**src/rtl/mult_hilo_ctrl.sv**
```systemverilog
// Multiply sequencer and HI/LO register owner: launches the iterative multiplier,
// captures its 2*WIDTH product, services HI/LO moves and stalls the front end.
module mult_hilo_ctrl #(
  parameter int WIDTH   = 32,
  parameter int TIMEOUT = 64
) (
  input  logic               clk,
  input  logic               reset,
  input  logic               mult_e,
  input  logic               mult_sign_e,
  input  logic               mfhi_d,
  input  logic               mflo_d,
  input  logic               mthi_d,
  input  logic               mtlo_d,
  input  logic               mthi_w,
  input  logic               mtlo_w,
  input  logic [WIDTH-1:0]   wdata_w,
  input  logic               mult_ready,
  input  logic               mult_done,
  input  logic [2*WIDTH-1:0] product,
  output logic               start_mult,
  output logic               mult_sign,
  output logic [WIDTH-1:0]   hi,
  output logic [WIDTH-1:0]   lo,
  output logic               stall_mult,
  output logic               busy,
  output logic               timeout_err
);

  localparam int CW = $clog2(TIMEOUT + 1);
  localparam logic [CW-1:0] LAST_COUNT = CW'(TIMEOUT - 1);

  typedef enum logic [1:0] {
    IDLE     = 2'd0,
    WAIT_RDY = 2'd1,
    BUSY     = 2'd2
  } state_t;

  state_t            state_r, state_s;
  logic [CW-1:0]     count_r, count_s;
  logic [WIDTH-1:0]  hi_r, hi_s;
  logic [WIDTH-1:0]  lo_r, lo_s;
  logic              mult_sign_r, mult_sign_nxt_s;
  logic              timeout_err_r, timeout_err_s;
  logic              start_s;
  logic              stall_s;
  logic              sign_out_s;
  logic              hilo_req_s;

  // Next-state, HI/LO write selection, start pulse and stall generation
  always_comb begin
    state_s         = state_r;
    count_s         = count_r;
    mult_sign_nxt_s = mult_sign_r;
    timeout_err_s   = timeout_err_r;
    start_s         = 1'b0;
    stall_s         = 1'b0;
    sign_out_s      = mult_sign_r;
    hilo_req_s      = mfhi_d | mflo_d | mthi_d | mtlo_d | mult_e;

    if (mthi_w) begin
      hi_s = wdata_w;
    end else begin
      hi_s = hi_r;
    end
    if (mtlo_w) begin
      lo_s = wdata_w;
    end else begin
      lo_s = lo_r;
    end

    case (state_r)
      IDLE: begin
        if (mult_e) begin
          if (mult_ready) begin
            // Present the new signedness alongside the start pulse
            start_s         = 1'b1;
            sign_out_s      = mult_sign_e;
            mult_sign_nxt_s = mult_sign_e;
            count_s         = '0;
            state_s         = BUSY;
          end else begin
            stall_s = 1'b1;
            state_s = WAIT_RDY;
          end
        end else begin
          state_s = IDLE;
        end
      end
      WAIT_RDY: begin
        stall_s    = 1'b1;
        sign_out_s = mult_sign_e;
        if (mult_ready) begin
          start_s         = 1'b1;
          mult_sign_nxt_s = mult_sign_e;
          count_s         = '0;
          state_s         = BUSY;
        end else begin
          state_s = WAIT_RDY;
        end
      end
      BUSY: begin
        stall_s = hilo_req_s;
        count_s = count_r + CW'(1);
        // Completion beats both a late MTHI/MTLO and the timeout point
        if (mult_done) begin
          hi_s    = product[2*WIDTH-1:WIDTH];
          lo_s    = product[WIDTH-1:0];
          state_s = IDLE;
        end else if (count_r == LAST_COUNT) begin
          timeout_err_s = 1'b1;
          state_s       = IDLE;
        end else begin
          state_s = BUSY;
        end
      end
      default: begin
        state_s = IDLE;
      end
    endcase
  end

  // State, counter, signedness, sticky error and HI/LO registers
  always_ff @(posedge clk or posedge reset) begin
    if (reset) begin
      state_r       <= IDLE;
      count_r       <= '0;
      hi_r          <= '0;
      lo_r          <= '0;
      mult_sign_r   <= 1'b0;
      timeout_err_r <= 1'b0;
    end else begin
      state_r       <= state_s;
      count_r       <= count_s;
      hi_r          <= hi_s;
      lo_r          <= lo_s;
      mult_sign_r   <= mult_sign_nxt_s;
      timeout_err_r <= timeout_err_s;
    end
  end

  assign start_mult  = start_s & ~reset;
  assign stall_mult  = stall_s & ~reset;
  assign mult_sign   = sign_out_s & ~reset;
  assign busy        = (state_r != IDLE);
  assign hi          = hi_r;
  assign lo          = lo_r;
  assign timeout_err = timeout_err_r;

endmodule

```
**config.mk**
```make
export PLATFORM = ihp-sg13g2
export DESIGN_NAME = mult_hilo_ctrl
export DESIGN_NICKNAME = d
export VERILOG_FILES = /design/src/rtl/mult_hilo_ctrl.sv
export SDC_FILE = /design/constraint.sdc
export NUM_CORES = 1
export LEC_CHECK = 0
export BUFFER_PORTS_ARGS = -buffer_cell sg13g2_buf_2
export CAP_MARGIN = 25
export CORE_MARGIN = 18
export CORE_UTILIZATION = 42
export DETAILED_ROUTE_END_ITERATION = 7
export PLACE_DENSITY = 0.74
export SKIP_LAST_GASP = 1
export SLEW_MARGIN = 20
export SYNTH_ARGS = -nofsm -noshare
export SYNTH_HDL_FRONTEND = slang
export SYNTH_SLANG_ARGS = --single-unit
```
**constraint.sdc**
```tcl
create_clock -name clk -period 2.06 [get_ports clk]
set_clock_uncertainty 0.15 [all_clocks]
set_input_delay 0.103 -clock clk [delete_from_list [all_inputs] [get_ports clk]]
set_output_delay 0.103 -clock clk [all_outputs]
set_load 0.01 [all_outputs]
```
## After elaboration in Yosys (flattened, before gate mapping)

Cells that the tools add are included.
Widths: inputs -> output; s select.

| word-level totals | value |
|---|---|
| register bits after elaboration | 75 |
| input port bits | 108 |

| cells by class | value |
|---|---|
| multiplexer cells | 24 |
| bitwise operators | 9 |
| equal/unequal tests | 4 |
| add/subtract/negate cells | 1 |
| reduce and logical (&&, ||, !) cells | 6 |

Operators by type and width:

| kind | count |
|---|---|
| $mux 32 | 6 |
| $pmux 7 s3 | 1 |
| $mux 7 | 2 |
| $mux 2 | 4 |
| $add 7x1->7 const B | 1 |
| $eq 7x6->1 const B | 1 |
| $mux 1 | 6 |
| $pmux 1 s2 | 3 |
| $pmux 2 s3 | 1 |
| $or 1x1->1 | 4 |
| $reduce_bool 2->1 | 2 |
| $and 1x1->1 | 3 |
| $pmux 1 s3 | 1 |
| $reduce_and 3->1 | 1 |
| $reduce_bool 3->1 | 1 |
| $eq 2x1->1 const B | 1 |
| $eq 2x2->1 const B | 1 |
| $logic_not 2->1 | 1 |
| $ne 2x2->1 const B | 1 |
| $not 1->1 | 2 |
| $reduce_and 2->1 | 1 |

## Logic depth before layout (Yosys ltp)

Gate-level depths: netlist of run 1.

| logic depth | value |
|---|---|
| depth in word-level cells | 6 |
| mapped depth | 5 |

## Worst setup path before layout of run 1

Ideal clock, no wire load.

| timing path | value |
|---|---|
| path kind | register to register |
| start point | reg state_r[1] |
| end point | reg hi_r[0], in the netlist hi[0] |
| required time | 1.792 ns |
| setup time | 0.118 ns |
| setup slack | 1.007 ns |
| cell stages (with the launch flop) | 6 |
| arrival | 0.785 ns |
| path through | dfrbpq_1 > nor2b_2 > nand2_2 > buf_8 > buf_16 > mux2_1 |

| on the way | value |
|---|---|
| cells in the longest elaborated chain, start to end | 2 |

RTL lines:

| what | RTL line | source |
|---|---|---|
| start: declaration | 39 | `state_t state_r, state_s;` |
| start signal: assignment | 133 | `state_r <= state_s;` |
| $eq 2x2->1 | 72 | `case (state_r)` |
| $mux 32 | 72 |  |
| end signal: assignment | 135 | `hi_r <= hi_s;` |
| end: declaration | 41 | `logic [WIDTH-1:0] hi_r, hi_s;` |

Every way passes these cells.
A chain may end at the register's enable or synchronous reset.

## Final worst setup path of run 1

| timing path | value |
|---|---|
| start point | reg state_r[1] |
| end point | reg lo_r[23], in the netlist lo[23] |

| on the way | value |
|---|---|
| cells in the longest elaborated chain, start to end | 2 |

RTL lines:

| what | RTL line | source |
|---|---|---|
| $eq 2x2->1 | 72 |  |
| $mux 32 | 72 |  |
| end signal: assignment | 136 | `lo_r <= lo_s;` |
| end: declaration | 42 | `logic [WIDTH-1:0] lo_r, lo_s;` |

Every way passes these cells.

==> results of run 1 <==
worst max-delay path, cell delays in order (launching register included):
cell                  delay, ns
sg13g2_dfrbpq_1            0.25
sg13g2_nor2b_2             0.16
sg13g2_nand2_2             0.14
sg13g2_buf_1               0.21
sg13g2_buf_1               0.23
sg13g2_mux2_1              0.18
sg13g2_dlygate4sd3_1       0.38
registers in the layout (all words and copies together) (netlist names):
register     flops
count_r          7
lo              32
hi              32
state_r          2
mult_sign_r      1
timeout_err      1
cell type report:
type | count | area share (%)
clock buffer | 17 | 3.53
multi-input combinational | 183 | 26.4
timing repair buffer | 344 | 36.2
clock inverter | 5 | 0.245
sequential | 75 | 33.1
inverter | 9 | 0.442
worst max path at each step:
stage / end / slack, ns / cells after the start
after floorplan: count_r[0]$_DFFE_PP0P_ / 0.29 / 1
after global placement: hi[24]$_DFF_PP0_ / 0.69 / 5
after detailed placement: hi[25]$_DFF_PP0_ / 0.62 / 5
after CTS: hi[25]$_DFF_PP0_ / 0.24 / 6
after global routing: lo[23]$_DFF_PP0_ / 0.12 / 6
final: lo[23]$_DFF_PP0_ / 0.23 / 6
per-stage QoR:
| stage | worst slack (ns) | utilization (%) | cell area, um^2 | cells | hold WS [ns] |
|---|---|---|---|---|---|
| finish | 0.234 | 69.1 | 11100 | 633 | 0.131 |
| floorplan | 0.295 | - | 7030 | 284 | 0.0800 |
| detailed placement | 0.618 | 53.1 | 8520 | 479 | 0.127 |
| global route | 0.120 | 69.1 | 11100 | 633 | 0.147 |
| CTS | 0.242 | 66.1 | 10600 | 603 | -0.193 |
| global placement | 0.688 | 53.1 | 8520 | 479 | 0.124 |
kinds of logic after synthesis:
kind of cell,share of synthesized area [%]
XOR/XNOR,0.413
AND/OR/NAND/NOR,4.44
flip-flops,52.3
multiplexers,34.1
AO/OA/AOI/OAI,2.79
buffers and inverters,5.97
report_power, final:
group | switching (mW) | total (mW) | internal [mW]
Clock | 0.393 | 0.986 | 0.593
Combinational | 0.340 | 1.05 | 0.708
Sequential | 0.105 | 2.35 | 2.24
Total | 0.839 | 4.38 | 3.54
layer usage:
| layer | vias up | part of all wire [%] | track usage (%) | wire, um |
|---|---|---|---|---|
| Metal1 | 1786 | - | - | - |
| Metal2 | 1632 | 58 | 24.2 | 11000 |
| Metal3 | 59 | 41 | 13.4 | 7700 |
| Metal4 | 0 | 1.5 | 0.101 | 280 |
| Metal5 | - | 0 | 0 | 0 |
placed cells by master (no fill, tap or decap):
cell	count
sg13g2_and4_1	1
sg13g2_or3_1	4
sg13g2_nand3_1	1
sg13g2_a21oi_1	7
sg13g2_nor4_1	2
sg13g2_buf_2	178
sg13g2_or2_1	1
sg13g2_buf_8	16
sg13g2_mux2_1	132
sg13g2_nor3_1	3
sg13g2_and2_1	3
sg13g2_nor2b_2	1
sg13g2_inv_1	14
sg13g2_xnor2_1	2
sg13g2_nand2_2	1
sg13g2_dfrbpq_1	75
sg13g2_or4_1	1
sg13g2_buf_4	1
sg13g2_buf_1	34
sg13g2_a221oi_1	4
sg13g2_a21o_1	2
sg13g2_nor2_1	3
sg13g2_nand2_1	4
sg13g2_nand2b_1	2
sg13g2_nand3b_1	2
sg13g2_o21ai_1	3
sg13g2_dlygate4sd3_1	132
sg13g2_nor2b_1	1
sg13g2_a22oi_1	2
sg13g2_nand4_1	1
what timing repair did:
item                                    in CTS  in global routing
endpoints found under the setup margin       0                  0
hold buffers                               102                 30
setup buffers                                0                  0
hold endpoints to repair                    68                 17
==> run summary, run 1 <==
The first global-routing pass estimated 27500 um of wire. The final critical path takes up 88.6% of the cycle. After synthesis the cells add up to 0.00703 mm^2. The number of different library cells in the post-synthesis netlist came out at 29. Once detailed placement completed, the half-perimeter wirelength came to 13300 um. The die covers 0.0273 mm^2.

The tool flagged a number of max-cap violations equal to 0. Setup repair after global routing left no endpoint under its margin. The count of cells along the worst register-to-register path was 6. Global routing used 9.13% of the available tracks. Fill cells in the final layout number 688.

The routed layout has 3477 vias. The run gives 75 as the number of sinks on the clock net. For the total chip power, the log shows 4.38 mW. Clock tree synthesis inserted a total of 17 buffers. The run gives 0 as the final global-route overflow total. The tools report the leakage power of the design as 429 nW. In this run the worst path has a maximum fanout of 8.

The tools report the CTS root buffer as sg13g2_buf_4. Measured along the x axis, the die boundary spans 165 um. Using the TritonRoute via totals, the vias-per-cell ratio works out to 5.49. Summing all multi-input logic gate instances after layout gives 0.00293 mm^2. In this run the vertical extent of the chip is 165 um. The number of global-route vias before repair came out at 3724.

For the final antenna-violating net count, the log shows 0. For the buffer depth of the longest clock path, the log shows 2. In this run the standard cell core region covers 0.0160 mm^2. Of the post-synthesis cell area, the dominant cell type holds 52.3%.

During tapcell insertion the tool placed 0 well taps. Most common cell in the synthesized netlist: sg13g2_mux2_1. The total negative slack for setup checks is 0 ns, and the critical path required time is 2.13 ns. The kind of critical path was reg2reg. The total DRC errors in the routed layout was 0; the slack of the worst reg-to-reg path was 0.23 ns.

STA classifies the critical path endpoint as a flip-flop. The dominant register cell in the synthesized netlist was sg13g2_dfrbpq_1. The biggest area contributor in the post-synthesis netlist is sg13g2_dfrbpq_1. The count of cells along the worst hold path was 1. The run finished, with violations left.

Across the whole layout, storage elements account for 0.00367 mm^2. The routed length per placed instance was 30.0 um. Source of the critical timing path: state_r[1]$_DFF_PP0_.

The largest net degree at the start of global routing was 17. The nature of the critical path startpoint is a flip-flop. By count the netlist is led by sg13g2_mux2_1, sg13g2_dfrbpq_1, sg13g2_buf_1, sg13g2_inv_1, sg13g2_a21oi_1. The final reports fail on fanout limit. Number of max-fanout violations in the final report: 1. Setup violations remaining at the end of the flow were counted as 0.

Pin placement for this block handled 177 I/O pins. Clock network latency to the later pin of the worst-skew pair: 0.34 ns. Data arrives at the worst endpoint at 1.90 ns. The beginning of the worst hold path is timeout_err$_DFFE_PP0P_.

CTS built an H-tree with a depth of 4. The area growth from synthesis to layout is 57.9%. The initial cell density of the core is 43.8%, and the final critical delay including setup and external delays is 1.83 ns. The final hold violation count was 0; the net count of the finished layout was 738. The number of nets in the synthesized netlist is 392.

TritonCTS built the clock tree. In this run the worst hold path is classified as reg2reg. Synthesis produced 284 cells. The detailed-routing iteration count for the pre-antenna-repair pass was 4; the number of warnings reported in the yosys synthesis log was 1. In this run the tool buffered the top-level ports with 176 buffer cells. By area the synthesized netlist is led by sg13g2_dfrbpq_1, sg13g2_mux2_1, sg13g2_buf_16.

The tools report the peak supply drop as 3.56 mV. 0 antenna diodes ended up in the layout. For this run, the top clock speed supported by timing is 548 MHz. The origin of the critical flop-to-flop path was state_r[1]$_DFF_PP0_. The power per cell area was 395 mW/mm^2; the fraction of final layout cells sized beyond drive strength 1 was 31.1%. For the pin with the worst max-slew slack, the measured transition is 0.326 ns. Synthesized flop and latch total: 75.

The site row count is 33, and the number of max-slew violations in the final report is 0. After clock tree synthesis, the repair step resized 0 gates. The average instance area after synthesis came out at 24.7 um^2.

In this run the critical register-to-register path is captured at lo[23]$_DFF_PP0_. The logs give 0 for the number of antenna violations at the first check in global routing and 19000 um for the total detailed-routing wirelength. Headroom to the max-slew limit came out at 87.0%. The routability-driven placement congestion ratio came out at 0.593.

The sequential cell area fraction in the yosys report was 52.3%; the clock-pin slew on the worst setup and hold paths was 0.03 ns. The number of violations reported at the end of detailed-routing iteration 0 came out at 144. For hold timing, the worst endpoint is timeout_err$_DFFE_PP0P_.
Power figures use the tool's default switching activity.
==> run 2, diff against run 1 <==
Settings changed: CORE_ASPECT_RATIO set to 0.5.
==> run 2 against run 1 <==
- the flow still finishes with violations (fanout limit)
- sequential share of layout area decreased by 0.98 points
- via count decreased by 2.3%
- global-route usage decreased by 0.68 points
- core utilization increased by 3.0 points
- hold slack got worse by 0.13 ns
- clock power increased by 68%
- largest cell class unchanged
- critical path type unchanged
- sequential cell count unchanged
- power increased by 15%
- clock-buffer cell count unchanged
- sequential power about the same
- largest power group unchanged
==> run summary, run 2 (synthesis results as in run 1) <==
The flow ran to the end, but the final reports show violations. The checks that failed: fanout limit. The number of filler instances in the final layout was 627 (-8.9%); the y dimension of the die was 127 um (-23%). TritonCTS built the clock tree. The critical path required time is 2.08 ns (-0.05 ns). The library cells used most frequently in the layout, excluding fill and tap cells, are sg13g2_buf_2, sg13g2_mux2_1, sg13g2_dlygate4sd3_1, sg13g2_dfrbpq_1, sg13g2_buf_1. The kind of critical path was reg2reg. The number of violations reported at the end of detailed-routing iteration 0 is 171 (+19%).

The data arrival time of the worst path is 1.74 ns (-0.16 ns), and the die extent in x is 219 um (+32%). The cell internal power dissipation came out at 4.12 mW (+16%). Pin slew with the least headroom to its limit: 0.327 ns (+0.000885 ns). In this run the worst setup path begins at state_r[0]$_DFF_PP0_.

The detailed-route vias per instance was 5.37 (-2.2%). In this run the clock root is driven by a sg13g2_buf_8. The power per cell area is 442 mW/mm^2 (+12%).

The power spent charging and discharging nets came out at 0.937 mW (+12%). Fraction of final layout cells sized beyond drive strength 1: 30.9% (-0.27 points). The worst register-to-register path begins at state_r[0]$_DFF_PP0_. The core area came out at 0.0159 mm^2 (-1.2%).

Most common cell after layout, fill and taps aside: sg13g2_buf_2. For the Metal4 routed wirelength, the log shows 276 um (-1.4%). The tools report the wire length of the first global-routing pass as 26400 um (-3.9%). The power share of the clock group came out at 32.9% (+10 points).

The clock-pin slew on the worst setup and hold paths came out at 0.03 ns (about the same). The max-capacitance violation count is 0 (unchanged), and the number of sinks on the clock net is 75 (unchanged). The fraction of power spent switching nets was 18.5% (-0.60 points).

The classification of the worst-slack hold path was in2reg. The sequential power share is 46.4% (-7.2 points), and the overall die area is 0.0279 mm^2 (+2.1%). The number of global-route vias before repair is 3605 (-3.2%), and the number of max-slew violations in the final report is 0 (unchanged). For the setup slack of the critical path after layout, the log shows 0.339 ns (+0.105 ns). Setup repair after global routing left no endpoint under its margin. For the number of vias in the routed layout, the log shows 3396 (-2.3%). The period utilization was 83.5% (-5.1 points); the total setup violations reported at the end of the flow was 0 (unchanged).

Site row count: 23 (-30%). The number of gates given a new drive strength after cts is 0 (unchanged), and the routed length per placed instance is 29.4 um (-2.1%). The buffer depth of the longest clock path was 2 (unchanged); the clock network latency to the later pin of the worst-skew pair was 0.29 ns (-0.05 ns).

The initial cell density of the core is 44.3% (+0.52 points). The logs give 0 (unchanged) for the number of antenna violations at the first check in global routing and 0.718 ns (+0.100 ns) for the worst setup timing slack at the placement stage. The logs give 411 nW (-4.2%) for the leakage power of the design and 0 (unchanged) for the total DRC errors in the routed layout. Final antenna-violating net count: 0 (unchanged). The tools report the slack of the worst reg-to-reg path as 0.34 ns (+0.11 ns). Maximum clock frequency: 581 MHz (+6.1%). The final critical delay including setup and external delays was 1.72 ns (-0.105 ns); the largest fanout on the critical path was 8 (unchanged). The tools report the antenna diode count as 0 (unchanged). Last element of the critical path: lo[18]$_DFF_PP0_. The largest net degree at the start of global routing was 17 (unchanged). The routability-driven placement congestion ratio is 0.555 (-6.5%), and the length of routed wiring on Metal2 is 11300 um (+2.7%). The net count of the finished layout is 737 (-0.14%). In this run the critical register-to-register path is captured at lo[18]$_DFF_PP0_.

The logs give 0 ns (unchanged) for the total negative slack for setup checks and 87.0% (about the same) for the worst slew margin relative to its limit. The run gives 8.45% (-0.68 points) as the overall global routing resource usage. The port buffer count was 176 (unchanged); the total detailed-routing wirelength was 18600 um (-2.2%).

The final hold violation count is 0 (unchanged), and the synthesis-to-layout area growth is 62.7%. Well tap count: 0 (unchanged). Number of buffers created by CTS: 17 (unchanged).

The H-tree depth was 4 (unchanged). The detailed-routing iteration count for the pre-antenna-repair pass was 4 (unchanged); the routed length on Metal3 was 6980 um (-9.3%). The total I/O pin count is 177 (unchanged). The count of cells along the worst register-to-register path is 6 (unchanged), and the placed wire-length estimate is 12900 um (-2.5%).

STA classifies the critical path startpoint as a flip-flop. The peak supply drop came out at 5.91 mV (+66%). The run gives 0 (unchanged) as the final global-route overflow total. The tools report the number of max-fanout violations in the final report as 1 (unchanged). The tools report the category of the worst setup path capture point as a flip-flop.

The combinational share of power was 20.7% (-3.2 points).
[run 2: worst min-delay path by stage]
stage                       startpoint                       to  slack [ns]  depth (start not counted)
5_1_grt                         mult_e     state_r[0]$_DFF_PP0_      -0.003                          3
4_1_cts                    product[33]          hi[1]$_DFF_PP0_       -0.15                          2
3_3_place_gp   timeout_err$_DFFE_PP0P_  timeout_err$_DFFE_PP0P_        0.12                          1
6_report                        mult_e     state_r[0]$_DFF_PP0_       0.003                          3
3_5_place_dp   timeout_err$_DFFE_PP0P_  timeout_err$_DFFE_PP0P_        0.13                          1
2_1_floorplan               mult_ready     state_r[0]$_DFF_PP0_        0.08                          2
[run 2: worst max-delay path, stage by stage (launching register included)]
cell                  delay (ns)
sg13g2_dfrbpq_1             0.25
sg13g2_nor2b_2              0.06
sg13g2_nand2_2              0.08
sg13g2_buf_1                0.21
sg13g2_buf_1                0.25
sg13g2_mux2_1               0.22
sg13g2_dlygate4sd3_1        0.38
[run 2: power groups by stage]
stage / sequential, mW / combinational (mW) / clock, mW
2_1_floorplan: 2.38 / 0.406 / 0
3_3_place_gp: 2.35 / 0.710 / 0
3_5_place_dp: 2.36 / 0.720 / 0
4_1_cts: 2.34 / 0.962 / 1.68
5_1_grt: 2.37 / 1.12 / 1.75
6_report: 2.35 / 1.05 / 1.66
[run 2: what timing repair did]
item,CTS,global route
hold buffers,101,30
endpoints found under the hold margin,68,17
setup buffers,0,0
[run 2: layer usage]
| metal | global-route usage (%) | share of wire, % |
|---|---|---|
| Metal4 | 0 | 1.5 |
| Metal3 | 11.5 | 38 |
| Metal2 | 24.0 | 61 |
| Metal5 | 0 | 0 |
[run 2: cell type report]
class	instances	area, um^2	share of cell area [%]
timing repair buffer	343	4000	35.0
sequential	75	3670	32.1
multi-input combinational	183	2930	25.7
clock buffer	17	749	6.56
inverter	9	49.0	0.429
clock inverter	5	27.2	0.238
[run 2: metrics by stage]
stage / area [um^2] / util (%) / power (mW) / cells / hold slack (ns)
2_1_floorplan: 7030 / - / 2.79 / 284 / 0.0800
3_3_place_gp: 8510 / 53.7 / 3.06 / 479 / 0.123
3_5_place_dp: 8510 / 53.7 / 3.07 / 479 / 0.128
4_1_cts: 10900 / 69.0 / 4.99 / 602 / -0.147
5_1_grt: 11400 / 72.1 / 5.24 / 632 / -0.00294
6_report: 11400 / 72.1 / 5.06 / 632 / 0.00339
==> run 3, diff against run 2 <==
Settings changed: ABC_AREA set to 1.
Clock period 2.06 ns to 1.6 ns, I/O delays scaled along.
==> run 3 against run 2 <==
- routed wire length rose by 26%
- die area fell by 1.7%
- sequential power rose by 29%
- largest cell class unchanged
- register-to-register slack got worse by 0.28 ns
- critical path type is now in2reg
- cell area fell by 1.8%
- the run ends with fanout limit, setup timing unresolved
==> run summary, run 3 <==
The flow ran to the end, but the final reports show violations. The final reports fail on fanout limit, setup timing. Classification of the worst-slack hold path: in2reg.

The area share of the largest cell type after synthesis came out at 53.5% (+1.2 points). The y dimension of the die is 126 um (-0.81%). The critical path's slowest cell is sg13g2_dlygate4sd3_1. The tools report the site row count as 23 (unchanged).

The sequential cell area fraction in the yosys report was 53.5% (+1.2 points). The number of placed instances, taps included is 672 (+40%), and the fraction of power spent switching nets is 21.3% (+2.8 points). The tools report the sequential power share as 48.0% (+1.6 points).

The total detailed-routing wirelength came out at 23400 um (+26%). The total setup violations reported at the end of the flow was 1 (+1). The number of different library cells in the post-synthesis netlist was 19 (-34%). The overall die area is 0.0274 mm^2 (-1.7%), and the number of sinks on the clock net is 75 (unchanged).

The initial cell density of the core came out at 43.8% (-0.53 points). Count of cells along the worst register-to-register path: 7 (+1). The most common cell in the synthesized netlist was sg13g2_inv_1. The largest net degree at the start of global routing is 17 (unchanged), and the antenna diode count is 0 (unchanged). In the finished design, the share of the clock period the worst path needs comes to 101%. The mapped cell area came out at 0.00687 mm^2 (-2.2%). TritonCTS built the clock tree. Ranked by total cell area, the synthesized netlist is headed by sg13g2_dfrbpq_1, sg13g2_a21oi_1, sg13g2_o21ai_1.

The overall global routing resource usage is 10.6% (+2.1 points). The tools report the total nets after synthesis as 569 (+45%). For the maximum clock frequency, the log shows 621 MHz.

Number of max-fanout violations in the final report: 1 (unchanged). CTS root buffer: sg13g2_buf_8. For the final antenna-violating net count, the log shows 0 (unchanged).

The well tap count came out at 0 (unchanged). The most common cell after layout, fill and taps aside is sg13g2_buf_2. The logs give 32800 um (+24%) for the wire length of the first global-routing pass and 0 (unchanged) for the number of max-slew violations in the final report.

The tools report the number of buffers created by CTS as 17 (unchanged). The worst setup path is launched from an input port. The leakage power of the design is 401 nW (-2.3%). The count of non-filler cells in the finished layout is 808 (+28%), and the Metal4 usage in global routing is 1.18% (+1.2 points). The setup slack of the critical path after layout came out at -0.00956 ns (-0.349 ns). The buffer depth of the longest clock path is 2 (unchanged). The number of warnings reported in the yosys synthesis log is 1 (unchanged). The max-capacitance violation count is 0 (unchanged). The startpoint identified for the worst hold timing path is mtlo_w. The most numerous cell type found on the critical path is sg13g2_buf_2. The largest fanout on the critical path is 7 (-1). For the combinational share of power, the log shows 17.8% (-2.9 points).

For the global routing Metal2 resource utilization, the log shows 30.5% (+6.5 points). The number of instances in the synthesized netlist came out at 461 (+62%). In the synthesized netlist the dominant register cell turns out to be sg13g2_dfrbpq_1.

The worst slew margin relative to its limit was 90.7% (+3.8 points); the number of vias in the routed layout was 4826 (+42%). The final critical delay including setup and external delays works out to 1.61 ns. The layer flagged by global routing as most heavily used is Metal2.

Detailed-route vias per instance: 5.97 (+11%). The fraction of final layout cells sized beyond drive strength 1 was 26.1% (-4.7 points). Peak supply drop: 3.96 mV (-33%).

The average instance area after synthesis is 14.9 um^2 (-40%). Synthesized flop and latch total: 75 (unchanged). The biggest area contributor in the post-synthesis netlist is sg13g2_dfrbpq_1. Terminating pin of the worst hold path: lo[30]$_DFF_PP0_.

The final hold violation count came out at 0 (unchanged). The critical path is of the in2reg type. Leaving out fill and tap cells, the most frequent cells in the layout are sg13g2_buf_2, sg13g2_inv_1, sg13g2_dlygate4sd3_1, sg13g2_dfrbpq_1, sg13g2_a21oi_1. The number of global-route vias before repair was 4555 (+26%); the routed length per placed instance was 29.0 um (-1.5%). The pin slew with the least headroom to its limit was 0.233 ns (-0.0944 ns).

The total chip power was 6.29 mW (+24%). The clock network latency to the later pin of the worst-skew pair is 0.30 ns (about the same), and the routability-driven placement congestion ratio is 0.514 (-7.3%). Walking the worst path, the cells encountered are dlygate4sd3_1 > buf_2 > inv_1 > buf_2 > buf_2 > nor3_1 > a21oi_1 > dlygate4sd3_1 > o21ai_1. The run gives 1.61 ns (-0.13 ns) as the data arrival time of the worst path. The H-tree depth was 4 (unchanged).

The tools report the final global-route overflow total as 0 (unchanged). The power share of the clock group is 34.2% (+1.3 points). The Metal3 usage is 13.3% (+1.8 points). The total DRC errors in the routed layout is 0 (unchanged). The cell internal power dissipation was 4.95 mW (+20%); the placed wire-length estimate was 14500 um (+12%). The synthesis-to-layout area growth was 63.5%; the port buffer count was 176 (unchanged). Origin of the critical flop-to-flop path: state_r[1]$_DFF_PP0_.

The largest stage delay on the critical path was 0.41 ns (+0.03 ns). Category of the worst setup path capture point: a flip-flop. For the power spent charging and discharging nets, the log shows 1.34 mW (+43%). The number of antenna violations at the first check in global routing was 0 (unchanged); the clock-pin slew on the worst setup and hold paths was 0.03 ns (about the same). Sorting the synthesized cells by how often they occur yields sg13g2_inv_1, sg13g2_dfrbpq_1, sg13g2_a21oi_1, sg13g2_o21ai_1, sg13g2_nor3_1.

The count of cells along the worst hold path came out at 5 (+2). The detailed-routing iteration count for the pre-antenna-repair pass was 4 (unchanged). The endpoint identified for the worst register-to-register timing path is hi[25]$_DFF_PP0_. Core area: 0.0157 mm^2 (-1.1%). Grouping stages by cell kind, the critical path spends the most delay in buffers and inverters. The power per cell area was 561 mW/mm^2 (+27%). Number of violations reported at the end of detailed-routing iteration 0: 463 (+170%). The tools report the total I/O pin count as 177 (unchanged). The critical path required time is 1.60 ns (-0.48 ns). The run gives 0.06 ns (-0.28 ns) as the slack of the worst reg-to-reg path.

The die extent in x came out at 217 um (-0.94%). The net count of the finished layout is 913 (+24%). The combined buffer and inverter count along the critical path was 6 (+3).
-- run 3: changes by cell type after synthesis, moves of 10 or more --
cell / previous run / this run
sg13g2_a21oi_1: 7 / 72
sg13g2_nor3_1: 3 / 64
sg13g2_buf_2: 1 / 11
sg13g2_mux2_1: 132 / 0
sg13g2_nand2_1: 4 / 17
sg13g2_o21ai_1: 3 / 71
sg13g2_inv_1: 9 / 111
-- run 3: how the worst max path moves through the flow --
stage | depth (start not counted) | end | from
after floorplan | 1 | count_r[0]$_DFFE_PP0P_ | reset
after global placement | 7 | hi[23]$_DFF_PP0_ | state_r[1]$_DFF_PP0_
after detailed placement | 7 | hi[18]$_DFF_PP0_ | state_r[1]$_DFF_PP0_
after CTS | 7 | lo[24]$_DFF_PP0_ | state_r[1]$_DFF_PP0_
after global routing | 8 | lo[24]$_DFF_PP0_ | state_r[0]$_DFF_PP0_
final | 9 | hi[25]$_DFF_PP0_ | mthi_w
-- run 3: power groups by stage --
stage          clock network (mW)  registers, mW  logic (mW)
2_1_floorplan                   0           3.06       0.411
3_5_place_dp                    0           3.03       0.863
3_3_place_gp                    0           3.02       0.845
5_1_grt                      2.24           3.04        1.22
4_1_cts                      2.15           3.01        1.06
6_report                     2.15           3.02        1.12
-- run 3: cell type report --
cell class | instances | area [um^2]
fillers | 639 | 4460
repair buffers | 351 | 3940
flip-flops and latches | 75 | 3680
multi-input cells | 248 | 2230
clock buffers | 17 | 749
inverters | 112 | 613
clock inverters | 5 | 27.2
-- run 3: metrics by stage --
stage | TNS (ns) | cell area [um^2] | worst slack [ns] | util [%] | hold slack (ns)
global placement | 0 | 8580 | 0.281 | 54.7 | 0.0877
global route | -0.0217 | 11200 | -0.0188 | 71.6 | 0.109
detailed placement | 0 | 8580 | 0.257 | 54.7 | 0.0935
floorplan | 0 | 6870 | 0.510 | - | -0.00876
CTS | 0 | 11200 | 0.0411 | 71.3 | 0.0352
finish | -0.00956 | 11200 | -0.00956 | 71.6 | 0.0882
-- run 3: what timing repair did --
item	4_1_cts	5_1_grt
gates resized for setup	0	9
hold buffers	112	0
setup buffers	0	2
endpoints found under the setup margin	0	9
endpoints found under the hold margin	71	0
-- run 3: cell families (layout without fill, tap and decap cells) --
logic type,Yosys count,after routing,synth area share [%]
AO/OA/AOI/OAI,144,144,19.0
buffers and inverters,138,485,14.1
AND/OR/NAND/NOR,104,104,13.4
flip-flops,75,75,53.5
-- run 3: layer usage --
layer,wire length [um],vias up,part of all wire (%)
Metal2,12800,2242,55
Metal3,8150,336,35
Metal1,-,2248,-
Metal5,0,-,0
Metal4,2420,0,10
-- run 3: worst reg2reg max path: stages, from the launching register on --
cell and delay, ns:
sg13g2_dfrbpq_2 0.21, sg13g2_nand2_2 0.09, sg13g2_nor2_2 0.20, sg13g2_buf_8 0.14, sg13g2_nor3_1 0.05, sg13g2_a21oi_1 0.10, sg13g2_dlygate4sd3_1 0.41, sg13g2_o21ai_1 0.06
